==> config.mk <==
export PLATFORM = ihp-sg13g2
export DESIGN_NAME = apb3_master
export DESIGN_NICKNAME = d
export VERILOG_FILES = /design/src/rtl/apb3_master.sv
export SDC_FILE = /design/constraint.sdc
export NUM_CORES = 1
export LEC_CHECK = 0
export ABC_CLOCK_PERIOD_IN_PS = 3480
export BUFFER_PORTS_ARGS = -buffer_cell sg13g2_buf_2
export CELL_PAD_IN_SITES_DETAIL_PLACEMENT = 0
export CELL_PAD_IN_SITES_GLOBAL_PLACEMENT = 1
export CORE_ASPECT_RATIO = 0.8
export CORE_MARGIN = 22
export CORE_UTILIZATION = 43
export CTS_CLUSTER_SIZE = 5
export DETAILED_ROUTE_END_ITERATION = 7
export GPL_TIMING_DRIVEN = 0
export PLACE_DENSITY = 0.92
export SETUP_SLACK_MARGIN = 0.1
export SLEW_MARGIN = 5
export SYNTH_ARGS = -nofsm -noshare
export SYNTH_HDL_FRONTEND = slang
export SYNTH_SLANG_ARGS = --single-unit
==> constraint.sdc <==
create_clock -name PCLK -period 3.48 [get_ports PCLK]
set_input_delay 0.348 -clock PCLK [delete_from_list [all_inputs] [get_ports PCLK]]
set_output_delay 0.348 -clock PCLK [all_outputs]
set_load 0.02 [all_outputs]
==> src/rtl/apb3_master.sv <==
// ---------------------------------------------------------------------------
// apb3_master
//
// APB3 initiator. Turns a command/response handshake from fabric logic into
// APB3 transfers, one at a time: a single SETUP cycle, then ACCESS until the
// slave raises PREADY or the stall timeout expires.
//
// Parameters
//   ADDR_WIDTH      width of PADDR / cmd_addr
//   DATA_WIDTH      width of PWDATA / PRDATA / command and response data
//   TIMEOUT_CYCLES  consecutive PREADY-low ACCESS cycles before the transfer
//                   is forcibly ended (0 = never time out)
//
// Ports
//   PCLK, PRESETN   clock (rising edge) and async active-low reset
//   cmd_valid/ready command handshake; ready only in IDLE
//   cmd_write       1 = write, 0 = read
//   cmd_addr        target address
//   cmd_wdata       write data (ignored for reads)
//   rsp_valid       one-cycle completion pulse
//   rsp_rdata       read data (0 for writes and timeouts)
//   rsp_err         PSLVERR sampled high, or timeout
//   rsp_timeout     transfer ended by the timeout
//   busy            high in SETUP or ACCESS
//   PSEL..PSLVERR   APB3 master-side bus signals
// ---------------------------------------------------------------------------
module apb3_master #(
    parameter int ADDR_WIDTH     = 8,
    parameter int DATA_WIDTH     = 32,
    parameter int TIMEOUT_CYCLES = 255
) (
    input  logic                  PCLK,
    input  logic                  PRESETN,
    // command side
    input  logic                  cmd_valid,
    output logic                  cmd_ready,
    input  logic                  cmd_write,
    input  logic [ADDR_WIDTH-1:0] cmd_addr,
    input  logic [DATA_WIDTH-1:0] cmd_wdata,
    // response side
    output logic                  rsp_valid,
    output logic [DATA_WIDTH-1:0] rsp_rdata,
    output logic                  rsp_err,
    output logic                  rsp_timeout,
    output logic                  busy,
    // APB3 bus
    output logic                  PSEL,
    output logic                  PENABLE,
    output logic                  PWRITE,
    output logic [ADDR_WIDTH-1:0] PADDR,
    output logic [DATA_WIDTH-1:0] PWDATA,
    input  logic [DATA_WIDTH-1:0] PRDATA,
    input  logic                  PREADY,
    input  logic                  PSLVERR
);

    // The counter holds the number of PREADY-low ACCESS cycles already
    // completed, so the transfer expires in the ACCESS cycle where the count
    // equals TIMEOUT_CYCLES-1 and PREADY is still low.
    localparam int CNT_W = (TIMEOUT_CYCLES > 1) ? $clog2(TIMEOUT_CYCLES) : 1;
    localparam logic [CNT_W-1:0] LAST_WAIT =
        (TIMEOUT_CYCLES > 0) ? CNT_W'(TIMEOUT_CYCLES - 1) : '0;
    localparam bit TIMEOUT_EN = (TIMEOUT_CYCLES != 0);

    typedef enum logic [1:0] {
        ST_IDLE,
        ST_SETUP,
        ST_ACCESS
    } state_t;

    state_t                r_state;
    logic                  r_psel;
    logic                  r_penable;
    logic                  r_pwrite;
    logic [ADDR_WIDTH-1:0] r_paddr;
    logic [DATA_WIDTH-1:0] r_pwdata;
    logic                  r_rsp_valid;
    logic [DATA_WIDTH-1:0] r_rsp_rdata;
    logic                  r_rsp_err;
    logic                  r_rsp_timeout;
    logic                  r_busy;
    logic [CNT_W-1:0]      r_wait_cnt;

    // NOTE: every register here, bus outputs included, sits on the async
    // reset so PSEL/PENABLE drop the moment PRESETN falls, not at the next edge.
    always_ff @(posedge PCLK or negedge PRESETN) begin
        if (!PRESETN) begin
            r_state       <= ST_IDLE;
            r_psel        <= 1'b0;
            r_penable     <= 1'b0;
            r_pwrite      <= 1'b0;
            r_paddr       <= '0;
            r_pwdata      <= '0;
            r_rsp_valid   <= 1'b0;
            r_rsp_rdata   <= '0;
            r_rsp_err     <= 1'b0;
            r_rsp_timeout <= 1'b0;
            r_busy        <= 1'b0;
            r_wait_cnt    <= '0;
        end else begin
            // NOTE: non-blocking assignments throughout, so every branch below
            // sees the pre-edge register values regardless of statement order.
            r_rsp_valid <= 1'b0;
            unique case (r_state)
                ST_IDLE: begin
                    if (cmd_valid) begin
                        r_pwrite <= cmd_write;
                        r_paddr  <= cmd_addr;
                        // Reads leave PWDATA at the last written value.
                        if (cmd_write) begin
                            r_pwdata <= cmd_wdata;
                        end
                        r_psel     <= 1'b1;
                        r_penable  <= 1'b0;
                        r_busy     <= 1'b1;
                        r_wait_cnt <= '0;
                        r_state    <= ST_SETUP;
                    end
                end

                ST_SETUP: begin
                    r_penable <= 1'b1;
                    r_state   <= ST_ACCESS;
                end

                ST_ACCESS: begin
                    // PREADY is tested first so a completion in the expiry
                    // cycle is reported as a normal transfer.
                    if (PREADY) begin
                        r_psel        <= 1'b0;
                        r_penable     <= 1'b0;
                        r_busy        <= 1'b0;
                        r_rsp_valid   <= 1'b1;
                        r_rsp_rdata   <= r_pwrite ? '0 : PRDATA;
                        r_rsp_err     <= PSLVERR;
                        r_rsp_timeout <= 1'b0;
                        r_state       <= ST_IDLE;
                    end else if (TIMEOUT_EN && (r_wait_cnt == LAST_WAIT)) begin
                        r_psel        <= 1'b0;
                        r_penable     <= 1'b0;
                        r_busy        <= 1'b0;
                        r_rsp_valid   <= 1'b1;
                        r_rsp_rdata   <= '0;
                        r_rsp_err     <= 1'b1;
                        r_rsp_timeout <= 1'b1;
                        r_state       <= ST_IDLE;
                    end else if (TIMEOUT_EN) begin
                        r_wait_cnt <= r_wait_cnt + 1'b1;
                    end
                end

                default: begin
                    r_psel    <= 1'b0;
                    r_penable <= 1'b0;
                    r_busy    <= 1'b0;
                    r_state   <= ST_IDLE;
                end
            endcase
        end
    end

    // Ready depends on state alone, never on cmd_valid.
    assign cmd_ready   = (r_state == ST_IDLE);

    assign PSEL        = r_psel;
    assign PENABLE     = r_penable;
    assign PWRITE      = r_pwrite;
    assign PADDR       = r_paddr;
    assign PWDATA      = r_pwdata;
    assign rsp_valid   = r_rsp_valid;
    assign rsp_rdata   = r_rsp_rdata;
    assign rsp_err     = r_rsp_err;
    assign rsp_timeout = r_rsp_timeout;
    assign busy        = r_busy;

endmodule

# [Yosys cells after proc, flatten, opt, wreduce, memory -nomap -nowiden]
# Cells that the tools add are included.
[word_totals] word_cells=52 ramBits=0 mem_count=0 inputBits=78 latch_bits=0 regBits=88 mem_bits_ro=0
[op_classes] magnitude_cmp=0 n_eq_ne=7 n_shift=0 div_mod_pow=0 bitwise_logic=1 addsub=1 n_mux=23 n_mul=0 reduce_logical=9
[ops] op="$mux 32" count=3
[ops] op="$mux 8" count=3
[ops] op="$pmux 8 s2" count=1
[ops] op="$mux 1" count=10
[ops] op="$add 8x1->8 const B" count=1
[ops] op="$eq 8x8->1 const B" count=1
[ops] op="$mux 2" count=3
[ops] op="$ne 2x2->1 const B" count=3
[ops] op="$pmux 1 s3" count=2
[ops] op="$pmux 2 s3" count=1
[ops] op="$reduce_and 2->1" count=3
[ops] op="$reduce_and 3->1" count=2
[ops] op="$reduce_and 4->1" count=1
[ops] op="$reduce_bool 2->1" count=2
[ops] op="$ne 3x3->1 const B" count=1
[ops] op="$eq 2x1->1 const B" count=1
[ops] op="$eq 2x2->1 const B" count=1
[ops] op="$logic_not 2->1" count=1
[ops] op="$not 1->1" count=1

# [Logic depth before layout (Yosys ltp)]
# Gate-level depths: netlist of the first run.
[logic_depth] word_depth=4 mapped_depth=7

# [Worst setup path after synthesis of the first run]
# Ideal clock, no wire load.
[synth_path] path_kind="input-to-reg" startpoint="input port cmd_valid" endpoint="register r_pwdata[10], in the netlist PWDATA[10]" path_slack_ns=2.170 setup_time_ns=0.122 arrival_ns=1.188 path_stages=7 required_ns=3.358 cell_sequence="nor2b_1 -> and2_1 -> buf_2 -> and2_1 -> buf_2 -> buf_2 -> mux2_1"
[synth_via] elab_chain_cells=1
[synth_rtl] element="start, declared" line="35" text="input logic cmd_valid,"
[synth_rtl] element="$reduce_and 3->1 (no source line)"
[synth_rtl] element="end signal, assigned" line="111" text="r_pwdata <= cmd_wdata;"
[synth_rtl] element="end, declared" line="76" text="logic [DATA_WIDTH-1:0] r_pwdata;"
# Every way passes these cells.
# A chain may end at the register's enable or synchronous reset.

# [Worst setup path after layout of the first run]
[layout_path] startpoint="register r_wait_cnt[4]" endpoint="register r_rsp_rdata[9], in the netlist rsp_rdata[9]"
[layout_via] elab_chain_cells=3
[layout_rtl] element="start, declared" line="82" text="logic [CNT_W-1:0] r_wait_cnt;"
[layout_rtl] element="start signal, assigned" line="148" text="r_wait_cnt <= r_wait_cnt + 1'b1;"
[layout_rtl] element="$eq 8x8->1" line="138" text="end else if (TIMEOUT_EN && (r_wait_cnt == LAST_WAIT)) begin"
[layout_rtl] element="$reduce_bool 2->1 (no source line)"
[layout_rtl] element="$reduce_and 2->1 (no source line)"
[layout_rtl] element="end signal, assigned" line="134" text="r_rsp_rdata <= r_pwrite ? '0 : PRDATA;"
[layout_rtl] element="end, declared" line="78" text="logic [DATA_WIDTH-1:0] r_rsp_rdata;"
# Every way passes these cells.

==> out/metrics.yaml, run 1 <==
floorplanning:
  die_y_um: 155
  initial_core_util: 0.439
  rows: 29
  dieArea_um2: 28500
  taps: 0
  ios: 158
  core_um2: 15200
  fp.dieW_um: 183
route:
  drt-total-wl_um: 14900
  vias: 2627
  initialDrtViolationCount: 101
  ant_nets: 0
  drcViolationCount: 0
  dr.pass1.iters: 4
  post_drt_via_cell_ratio: 5.47
  wl_per_cell_um: 31.1
synthesis:
  syn-num-nets: 351
  ys_ff_latch: 87
  yosys_warnings: 1
  synth_area_per_cell_um2: 24.4
  synth_cell_types: 30
  synth_top_area_cell: "dfrbpq_1"
  synth_most_common_cell: "dfrbpq_1"
  synthFlopType: "dfrbpq_1"
  synth_top_area_share: 0.639
  ys_top_cells_by_area: "dfrbpq_1 64%, mux2_1 19%, and2_1 4.8%"
  syn_area_um2: 6670
  synth_cells: 273
  yosys-top-cells-count: "87 x dfrbpq_1, 71 x mux2_1, 35 x and2_1"
  ys_seq_area_frac: 0.639
power_and_ir_drop:
  power_uw: 4070
  peakVddDrop_v: 0.00704
  pwr-share-comb: 0.256
  power.density_nw_per_um2: 449
  p_leak_uw: 0.460
  net-switching-power_uw: 982
  p_int_uw: 3090
  power_frac_clock: 0.249
  p_sw_frac: 0.241
  seqPwrFrac: 0.495
cells_and_area:
  fin_util: 0.596
  fillers: 752
  multi_input_area_um2: 2170
  num-nets-final: 551
  register_area_um2: 4260
  antennaDiodeCount: 0
  area_growth_pct: 35.9
  drive_gt1_frac: 0.392
  finalNonFillerCells: 480
worst_setup_path:
  crit_fanout: 8
  critPathCaptureType: "register"
  worstSetupPathType: "register to register"
  arrival_ns: 1.81
  cp.required_ns: 3.65
  cp-start-kind: "register"
timing:
  max_slew_margin: 0.900
  final.setup.worst_slack_ns: 1.84
  finalSetupViolCount: 0
  finalHoldViolations: 0
  post-route-period-util: 0.470
  worstMarginPinSlew_ns: 0.251
  drv_slew: 0
  drv_fanout: 1
  rsz0062_at_grt: "no"
  fin_crit_ns: 1.64
  finClkSkew_ns: 0.00734
  tns_ns: 0
  fmax_ghz: 0.611
run_status:
  status: "finished, violations left"
  violations: "fanout limit"
cts:
  clkTransAtPathRegs_ns: 0.03
  clk_latency_ns: 0.29
  cts_buffer_depth: 2
  cts_sinks: 87
  cts_buffers: 17
  h-tree-depth: 4
  cts_tree: "built"
  cts-root-buf: "buf_8"
  cts_setup_buffers: 0
  cts_resized: 0
  cts_hold_buf: 0
placement:
  gp_congestion: 0.621
  port_buffers: 157
  dp.cells: 454
  place_ws_ns: 1.78
  place_hpwl_um: 12300
grt:
  antenna_found_initial: 0
  grt_max_degree: 17
  grt_use_total: 0.0708
  grt_overflow: 0
  grt_pass1_wl_um: 22000
  grt_pass1_vias: 2994
worst_hold_path:
  min_path_type: "primary input to register"
run:
  maxCapViolations: 0
==> cell type report <==
cell class	count	share of cell area
Inverter	13	0.00840
Clock buffer	17	0.0826
Timing Repair Buffer	181	0.176
Buffer	14	0.0176
Multi-Input combinational cell	159	0.240
Clock inverter	9	0.00540
Sequential cell	87	0.470
==> final timing paths <==
check | slack [ns] | to | startpoint | depth (start not counted)
worst max-delay path | 1.84 | rsp_rdata[9]$_DFFE_PN0P_ | r_wait_cnt[4]$_DFFE_PN0P_ | 7
worst min-delay path | 0.23 | rsp_err$_DFFE_PN0P_ | PSLVERR | 3
worst max register to register | 1.84 | rsp_rdata[9]$_DFFE_PN0P_ | r_wait_cnt[4]$_DFFE_PN0P_ | 7
worst min register to register | 0.30 | rsp_err$_DFFE_PN0P_ | rsp_err$_DFFE_PN0P_ | 2
max in group asynchronous | 2.36 | PADDR[7]$_DFFE_PN0P_ | PRESETN | 5
min in group asynchronous | 0.52 | PWDATA[5]$_DFFE_PN0P_ | PRESETN | 3
==> flip-flops by register name (all words and copies together) (netlist names) <==
| signal | cells |
|---|---|
| PADDR | 8 |
| PWDATA | 32 |
| PWRITE | 1 |
| busy | 1 |
| r_state | 2 |
| r_wait_cnt | 8 |
| rsp_err | 1 |
| rsp_rdata | 32 |
| rsp_timeout | 1 |
| rsp_valid | 1 |
==> cells in the final DEF, fill, tap and decap left out, types with 2 or more instances in the layout <==
cell      instances
buf_1            30
nand3_1           5
inv_1            21
dfrbpq_1         87
buf_16           16
a21oi_1           3
mux2_2            2
nand4_1           4
nand2_1           3
nor2_1            9
nand3b_1          2
mux2_1           71
buf_8             4
xnor2_1           2
o21ai_1           7
buf_2           162
a22oi_1           3
and2_1           35
or4_1             2
==> power groups by stage <==
| stage | sequential, µW | combinational (µW) | clock, µW |
|---|---|---|---|
| 3_5_place_dp | 2020 | 1060 | 0 |
| 6_report | 2020 | 1040 | 1010 |
| 3_3_place_gp | 2020 | 1020 | 0 |
| 4_1_cts | 2020 | 1060 | 1020 |
| 5_1_grt | 2050 | 1120 | 1060 |
| 2_1_floorplan | 2210 | 409 | 0 |
==> kinds of logic after synthesis <==
kind of cell           Yosys count  synth area share
buffers and inverters           27            0.0354
AO/OA/AOI/OAI                   15            0.0226
XOR/XNOR                         3           0.00653
AND/OR/NAND/NOR                 68            0.0976
multiplexers                    73             0.199
flip-flops                      87             0.639
==> critical path, stage by stage, from the launching register on <==
cell	delay (ns)
dfrbpq_1	0.24
nand4_1	0.24
nor4_2	0.22
o21ai_1	0.19
inv_4	0.10
buf_8	0.10
buf_1	0.21
mux2_1	0.22
==> routing by layer <==
metal	GRT usage	vias to the layer above	routed length [µm]	share of wire
Metal1	-	1414	-	-
Metal2	0.166	1199	7610	0.51
Metal3	0.122	14	7280	0.49
Metal4	0	0	33	0.0022
Metal5	0	-	0	0
==> metrics by stage <==
stage | hold slack, ns | area (µm²)
after floorplan | 0.299 | 6670
after global placement | 0.279 | 8100
after detailed placement | 0.294 | 8270
after CTS | 0.208 | 9070
after global routing | 0.208 | 9070
final | 0.226 | 9070
(Power assumes the default switching activity.)
==> run 2: changes to the inputs <==
ABC_CLOCK_PERIOD_IN_PS = 1600   (was 3480)
CORE_UTILIZATION = 40   (was 43)
PLACE_DENSITY = 0.87   (was 0.92)
clock period = 1.6 ns   (was 3.48 ns; I/O delays follow)
==> run 2 against run 1 <==
Compared with the run above:
- the flow still finishes with violations (fanout limit)
- first-iteration DRC count is 5.9% higher
- largest cell class unchanged
- total power rose by 120%
- die area increased by 5.5%
- design area increased by 0.46%
- worst hold slack worse by 0.19 ns
- critical path depth unchanged
- register-to-register slack worse by 1.6 ns
- critical path type unchanged
- final cell count rose by 0.83%
- critical endpoint is now rsp_rdata[16]$_DFFE_PN0P_
- count of clock-buffer cells in the layout unchanged
- sequential power up 120%
- clock skew barely moved
- utilization fell by 3.8 points
==> out/metrics.yaml, run 2 (synthesis gave the netlist of run 1 again) <==
timing:
  rsz0062_at_grt: "yes"
  worstMarginPinSlew_ns: 0.265  # +0.0147 ns
  fin_crit_ns: 1.38  # -0.254 ns
  post-route-period-util: 0.864  # +0.394
  drv_slew: 0  # unchanged
  finClkSkew_ns: 0.00691  # -0.000431 ns
  max_slew_margin: 0.894  # -0.00585
  finalHoldViolations: 0  # unchanged
  finalSetupViolCount: 0  # unchanged
  drv_fanout: 1  # unchanged
  fmax_ghz: 0.723  # +18%
  final.setup.worst_slack_ns: 0.217  # -1.63 ns
  holdWs_ns: 0.0409  # -0.185 ns
cells_and_area:
  antennaDiodeCount: 0  # unchanged
  area_growth_pct: 36.6
  final_area_um2: 9110  # +0.46%
  layout_common_cells: "167 x buf_2, 87 x dfrbpq_1, 71 x mux2_1, 35 x and2_1, 29 x buf_1"
  final_common_cell: "buf_2"
  fillers: 855  # +14%
  fin_util: 0.558  # -0.0385
  drive_gt1_frac: 0.401  # +0.00916
  num-nets-final: 555  # +0.73%
floorplanning:
  fp.dieW_um: 188  # +2.8%
  die_y_um: 160  # +2.6%
  rows: 30  # +3.4%
  dieArea_um2: 30100  # +5.5%
  taps: 0  # unchanged
  core_um2: 16300  # +7.4%
  initial_core_util: 0.409  # -0.0302
  ios: 158  # unchanged
grt:
  grt_pass1_vias: 2985  # -0.30%
  grt_max_degree: 17  # unchanged
  grt_pass1_wl_um: 22000  # +0.20%
  grt_overflow: 0  # unchanged
  antenna_found_initial: 0  # unchanged
  grt_use_total: 0.0663  # -0.00450
worst_setup_path:
  crit_fanout: 8  # unchanged
  crit_chain: "nand4_1 -> nor4_2 -> o21ai_1 -> inv_4 -> buf_8 -> buf_2 -> mux2_1"
  worstSetupPathType: "register to register"
  cp.required_ns: 1.77  # -1.88 ns
  crit_path_max_incr_delay_ns: 0.23  # about the same
  critPathCaptureType: "register"
  worst_path_dominant_cell_family: "buffers and inverters"
  arrival_ns: 1.55  # -0.26 ns
  slowest_stage: "dfrbpq_1"
  cp-start-kind: "register"
  cp.buffers_inverters: 3  # unchanged
cts:
  clk_latency_ns: 0.29  # about the same
  cts-root-buf: "buf_8"
  cts_hold_buf: 0  # unchanged
  h-tree-depth: 4  # unchanged
  cts_sinks: 87  # unchanged
  cts_tree: "built"
  cts_buffer_depth: 2  # unchanged
  cts_buffers: 17  # unchanged
  clkTransAtPathRegs_ns: 0.03  # about the same
placement:
  post_dp_cell_area_um2: 8270  # unchanged
  place_hpwl_um: 12200  # -0.76%
  place_ws_ns: -0.0556  # -1.83 ns
  gp_congestion: 0.588  # -5.3%
  port_buffers: 157  # unchanged
power_and_ir_drop:
  power.density_nw_per_um2: 971  # +120%
  peakVddDrop_v: 0.00541  # -23%
  p_leak_uw: 0.524  # +14%
  power_uw: 8850  # +120%
route:
  drcViolationCount: 0  # unchanged
  wl_metal2_um: 7840  # +3.1%
  drt-total-wl_um: 15100  # +1.1%
  initialDrtViolationCount: 107  # +5.9%
  post_drt_via_cell_ratio: 5.46  # -0.26%
  ant_nets: 0  # unchanged
  metal4WireLength_um: 56  # +70%
  wl_per_cell_um: 31.2  # +0.25%
  vias: 2642  # +0.57%
  wl_metal3_um: 7190  # -1.3%
  dr.pass1.iters: 4  # unchanged
run_status:
  violations: "fanout limit"
  status: "finished, violations left"
run:
  maxCapViolations: 0  # unchanged
worst_hold_path:
  min_path_type: "primary input to register"
-- run 2: cell count changes in the layout (fill, tap and decap cells not counted) --
cell / change
buf_1: -1
nor2b_1: -1
nor2b_2: +1
buf_2: +5
-- run 2: worst paths after layout --
path	slack, ns	depth (start not counted)	end	from
hold / removal	0.04	3	rsp_err$_DFFE_PN0P_	PSLVERR
max in group asynchronous	0.64	5	r_wait_cnt[3]$_DFFE_PN0P_	PRESETN
setup / recovery	0.22	7	rsp_rdata[16]$_DFFE_PN0P_	r_wait_cnt[4]$_DFFE_PN0P_
setup reg to reg	0.22	7	rsp_rdata[16]$_DFFE_PN0P_	r_wait_cnt[4]$_DFFE_PN0P_
min in group asynchronous	0.19	2	PWDATA[20]$_DFFE_PN0P_	PRESETN
hold reg to reg	0.30	2	rsp_timeout$_DFFE_PN0P_	rsp_timeout$_DFFE_PN0P_
-- run 2: timing repair --
action / in CTS / in global routing
gates resized for setup: 3 / 3
endpoints found under the setup margin: 24 / 48
setup buffers: 1 / 3
pin swaps: 1 / 3
-- run 2: where the power goes --
part           internal [µW]  switching, µW
clock network           1510            682
registers               4090            296
logic                   1120           1150
total                   6720           2130
-- run 2: worst min-delay path: cells and delay by family --
family / cells / cell delay [ns]
buffers and inverters: 2 / 0.09
AOI/OAI and AO/OA: 1 / 0.04
-- run 2: per-stage QoR --
stage,TNS (ns),instances
after floorplan,0,273
after global placement,0,430
after detailed placement,-0.974,454
after CTS,0,481
after global routing,0,484
final,0,484
-- run 2: metal layers --
layer   vias up  GRT usage  part of all wire
Metal1     1421          -                 -
Metal2     1203      0.154              0.52
Metal3       18      0.116              0.48
Metal4        0          0            0.0037
Metal5        -          0                 0
-- run 2: layout make-up --
class,instances,area (µm²),share of cell area
buffer,14,160,0.0175
clock buffer,17,749,0.0823
clock inverter,9,49.0,0.00538
inverter,13,76.2,0.00836
multi-input combinational,159,2180,0.239
sequential,87,4260,0.468
timing repair buffer,185,1640,0.180
==> run 3: changes to the inputs <==
CORE_UTILIZATION = 41   (was 40)
CTS_BUF_LIST = sg13g2_buf_8   (was default)
PLACE_DENSITY = 0.88   (was 0.87)
==> run 3 against run 2 <==
Compared with the run above:
- the run still ends with fanout limit unresolved
- count of clock-buffer cells in the layout stayed put
- via count up 0.34%
- maximum frequency fell by 0.77%
- final cell count stayed put
- sequential power is essentially flat
- clock power is 38% lower
- sequential share of layout area rose by 1.8 points
- highest routed layer unchanged
==> out/metrics.yaml, run 3 (synthesis gave the netlist of run 1 again) <==
grt:
  grt_pass1_vias: 3119  # +4.5%
  grt_overflow: 0  # unchanged
  grt_max_degree: 17  # unchanged
  antenna_found_initial: 0  # unchanged
  grt_use_total: 0.0703  # +0.00396
  grt_pass1_wl_um: 22300  # +1.2%
placement:
  place_hpwl_um: 12300  # +1.0%
  gp_congestion: 0.566  # -3.7%
  post_dp_cell_area_um2: 8270  # unchanged
  place_ws_ns: -0.124  # -0.0682 ns
  port_buffers: 157  # unchanged
cts:
  cts-root-buf: "buf_8"
  h-tree-depth: 4  # unchanged
  clk_latency_ns: 0.22  # -0.07 ns
  cts_tree: "built"
  cts_buffers: 17  # unchanged
  cts_sinks: 87  # unchanged
  cts_buffer_depth: 2  # unchanged
  clkTransAtPathRegs_ns: 0.03  # about the same
timing:
  finalHoldViolations: 0  # unchanged
  post-route-period-util: 0.871  # +0.00670
  worstMarginPinSlew_ns: 0.264  # -0.00135 ns
  drv_slew: 0  # unchanged
  fmax_ghz: 0.718  # -0.77%
  final.setup.worst_slack_ns: 0.206  # -0.0107 ns
  finalSetupViolCount: 0  # unchanged
  holdWs_ns: 0.0995  # +0.0586 ns
  finClkSkew_ns: 0.00266  # -0.00425 ns
  max_slew_margin: 0.895  # about the same
  rsz0062_at_grt: "no"
  fin_crit_ns: 1.39  # +0.0107 ns
  drv_fanout: 1  # unchanged
worst_setup_path:
  slowest_stage: "dfrbpq_1"
  critPathCaptureType: "register"
  cp-start-kind: "register"
  arrival_ns: 1.50  # -0.05 ns
  crit_fanout: 8  # unchanged
  cp.required_ns: 1.71  # -0.06 ns
  crit_path_max_incr_delay_ns: 0.22  # about the same
  worstSetupPathType: "register to register"
  worst_path_dominant_cell_family: "simple AND/OR/NAND/NOR gates"
  cp.buffers_inverters: 3  # unchanged
  crit_chain: "nand4_1 -> nor4_2 -> o21ai_1 -> inv_4 -> buf_8 -> buf_4 -> mux2_1"
run_status:
  violations: "fanout limit"
  status: "finished, violations left"
floorplanning:
  dieArea_um2: 29500  # -1.8%
  die_y_um: 158  # -0.89%
  fp.dieW_um: 187  # -0.94%
  initial_core_util: 0.414  # +0.00552
  core_um2: 16100  # -1.3%
  taps: 0  # unchanged
  ios: 158  # unchanged
  rows: 30  # unchanged
cells_and_area:
  final_common_cell: "buf_2"
  antennaDiodeCount: 0  # unchanged
  num-nets-final: 555  # unchanged
  drive_gt1_frac: 0.405  # +0.00413
  fillers: 880  # +2.9%
  final_area_um2: 8780  # -3.6%
  layout_common_cells: "165 x buf_2, 86 x dfrbpq_1, 71 x mux2_1, 35 x and2_1, 28 x buf_1"
  area_growth_pct: 31.6
route:
  vias: 2651  # +0.34%
  wl_per_cell_um: 31.5  # +1.2%
  drcViolationCount: 0  # unchanged
  drt-total-wl_um: 15300  # +1.2%
  post_drt_via_cell_ratio: 5.48  # +0.34%
  dr.pass1.iters: 4  # unchanged
  ant_nets: 0  # unchanged
  initialDrtViolationCount: 136  # +27%
worst_hold_path:
  min_path_type: "primary input to register"
run:
  maxCapViolations: 0  # unchanged
power_and_ir_drop:
  peakVddDrop_v: 0.00947  # +75%
  power.density_nw_per_um2: 913  # -6.0%
  p_leak_uw: 0.520  # -0.78%
run 3: cell count changes in the layout (fill, tap and decap cells not counted):
cell      previous run  this run
buf_8                4        20
buf_1               29        28
buf_16              16         0
buf_4                0         3
dfrbpq_1            87        86
buf_2              167       165
dfrbpq_2             0         1
run 3: layer usage:
metal / global-route usage / share of wire / vias to the layer above / routed length (µm)
Metal1: - / - / 1428 / -
Metal2: 0.167 / 0.52 / 1209 / 7940
Metal3: 0.120 / 0.48 / 14 / 7270
Metal4: 0 / 0.0040 / 0 / 61
Metal5: 0 / 0 / - / 0
run 3: final timing paths:
path / slack, ns / endpoint / from / depth (start not counted)
max reg2reg: 0.21 / rsp_rdata[26]$_DFFE_PN0P_ / r_wait_cnt[6]$_DFFE_PN0P_ / 7
max in group asynchronous: 0.77 / PADDR[0]$_DFFE_PN0P_ / PRESETN / 4
min reg2reg: 0.29 / rsp_timeout$_DFFE_PN0P_ / rsp_timeout$_DFFE_PN0P_ / 2
min: 0.1 / rsp_err$_DFFE_PN0P_ / PSLVERR / 3
max: 0.21 / rsp_rdata[26]$_DFFE_PN0P_ / r_wait_cnt[6]$_DFFE_PN0P_ / 7
min in group asynchronous: 0.26 / rsp_valid$_DFF_PN0_ / PRESETN / 2
run 3: cell type report:
class / instances / area, µm² / area share
buffer: 14 / 160 / 0.0182
clock buffer: 17 / 401 / 0.0457
timing repair buffer: 185 / 1650 / 0.188
sequential: 87 / 4260 / 0.486
multi-input combinational: 159 / 2180 / 0.248
clock inverter: 9 / 49.0 / 0.00558
inverter: 13 / 76.2 / 0.00868
run 3: stage by stage:
step           std cells  power [µW]  utilization  TNS (ns)
3_3_place_gp         430        6620        0.502         0
5_1_grt              484        8380        0.545         0
4_1_cts              483        8090        0.543         0
3_5_place_dp         454        6710        0.513     -1.62
6_report             484        8020        0.545         0
2_1_floorplan        273        5690            -         0
run 3: power breakdown:
part / switching, µW / internal, µW / total [µW]
sequential: 301 / 4090 / 4390
combinational: 1140 / 1130 / 2270
clock: 565 / 790 / 1360
run 3: what timing repair did:
| item | in CTS | in global routing |
|---|---|---|
| setup endpoints to repair | 32 | 48 |
| hold buffers | 0 | 0 |
| resized for setup | 4 | 7 |
| pin swaps | 2 | 3 |
| setup buffers | 3 | 1 |
run 3: worst register-to-register path, stage delays in order (launching register included):
cell	delay, ns
dfrbpq_1	0.22
nand4_1	0.20
nor4_2	0.22
o21ai_1	0.16
inv_4	0.09
buf_8	0.09
buf_4	0.13
mux2_1	0.17
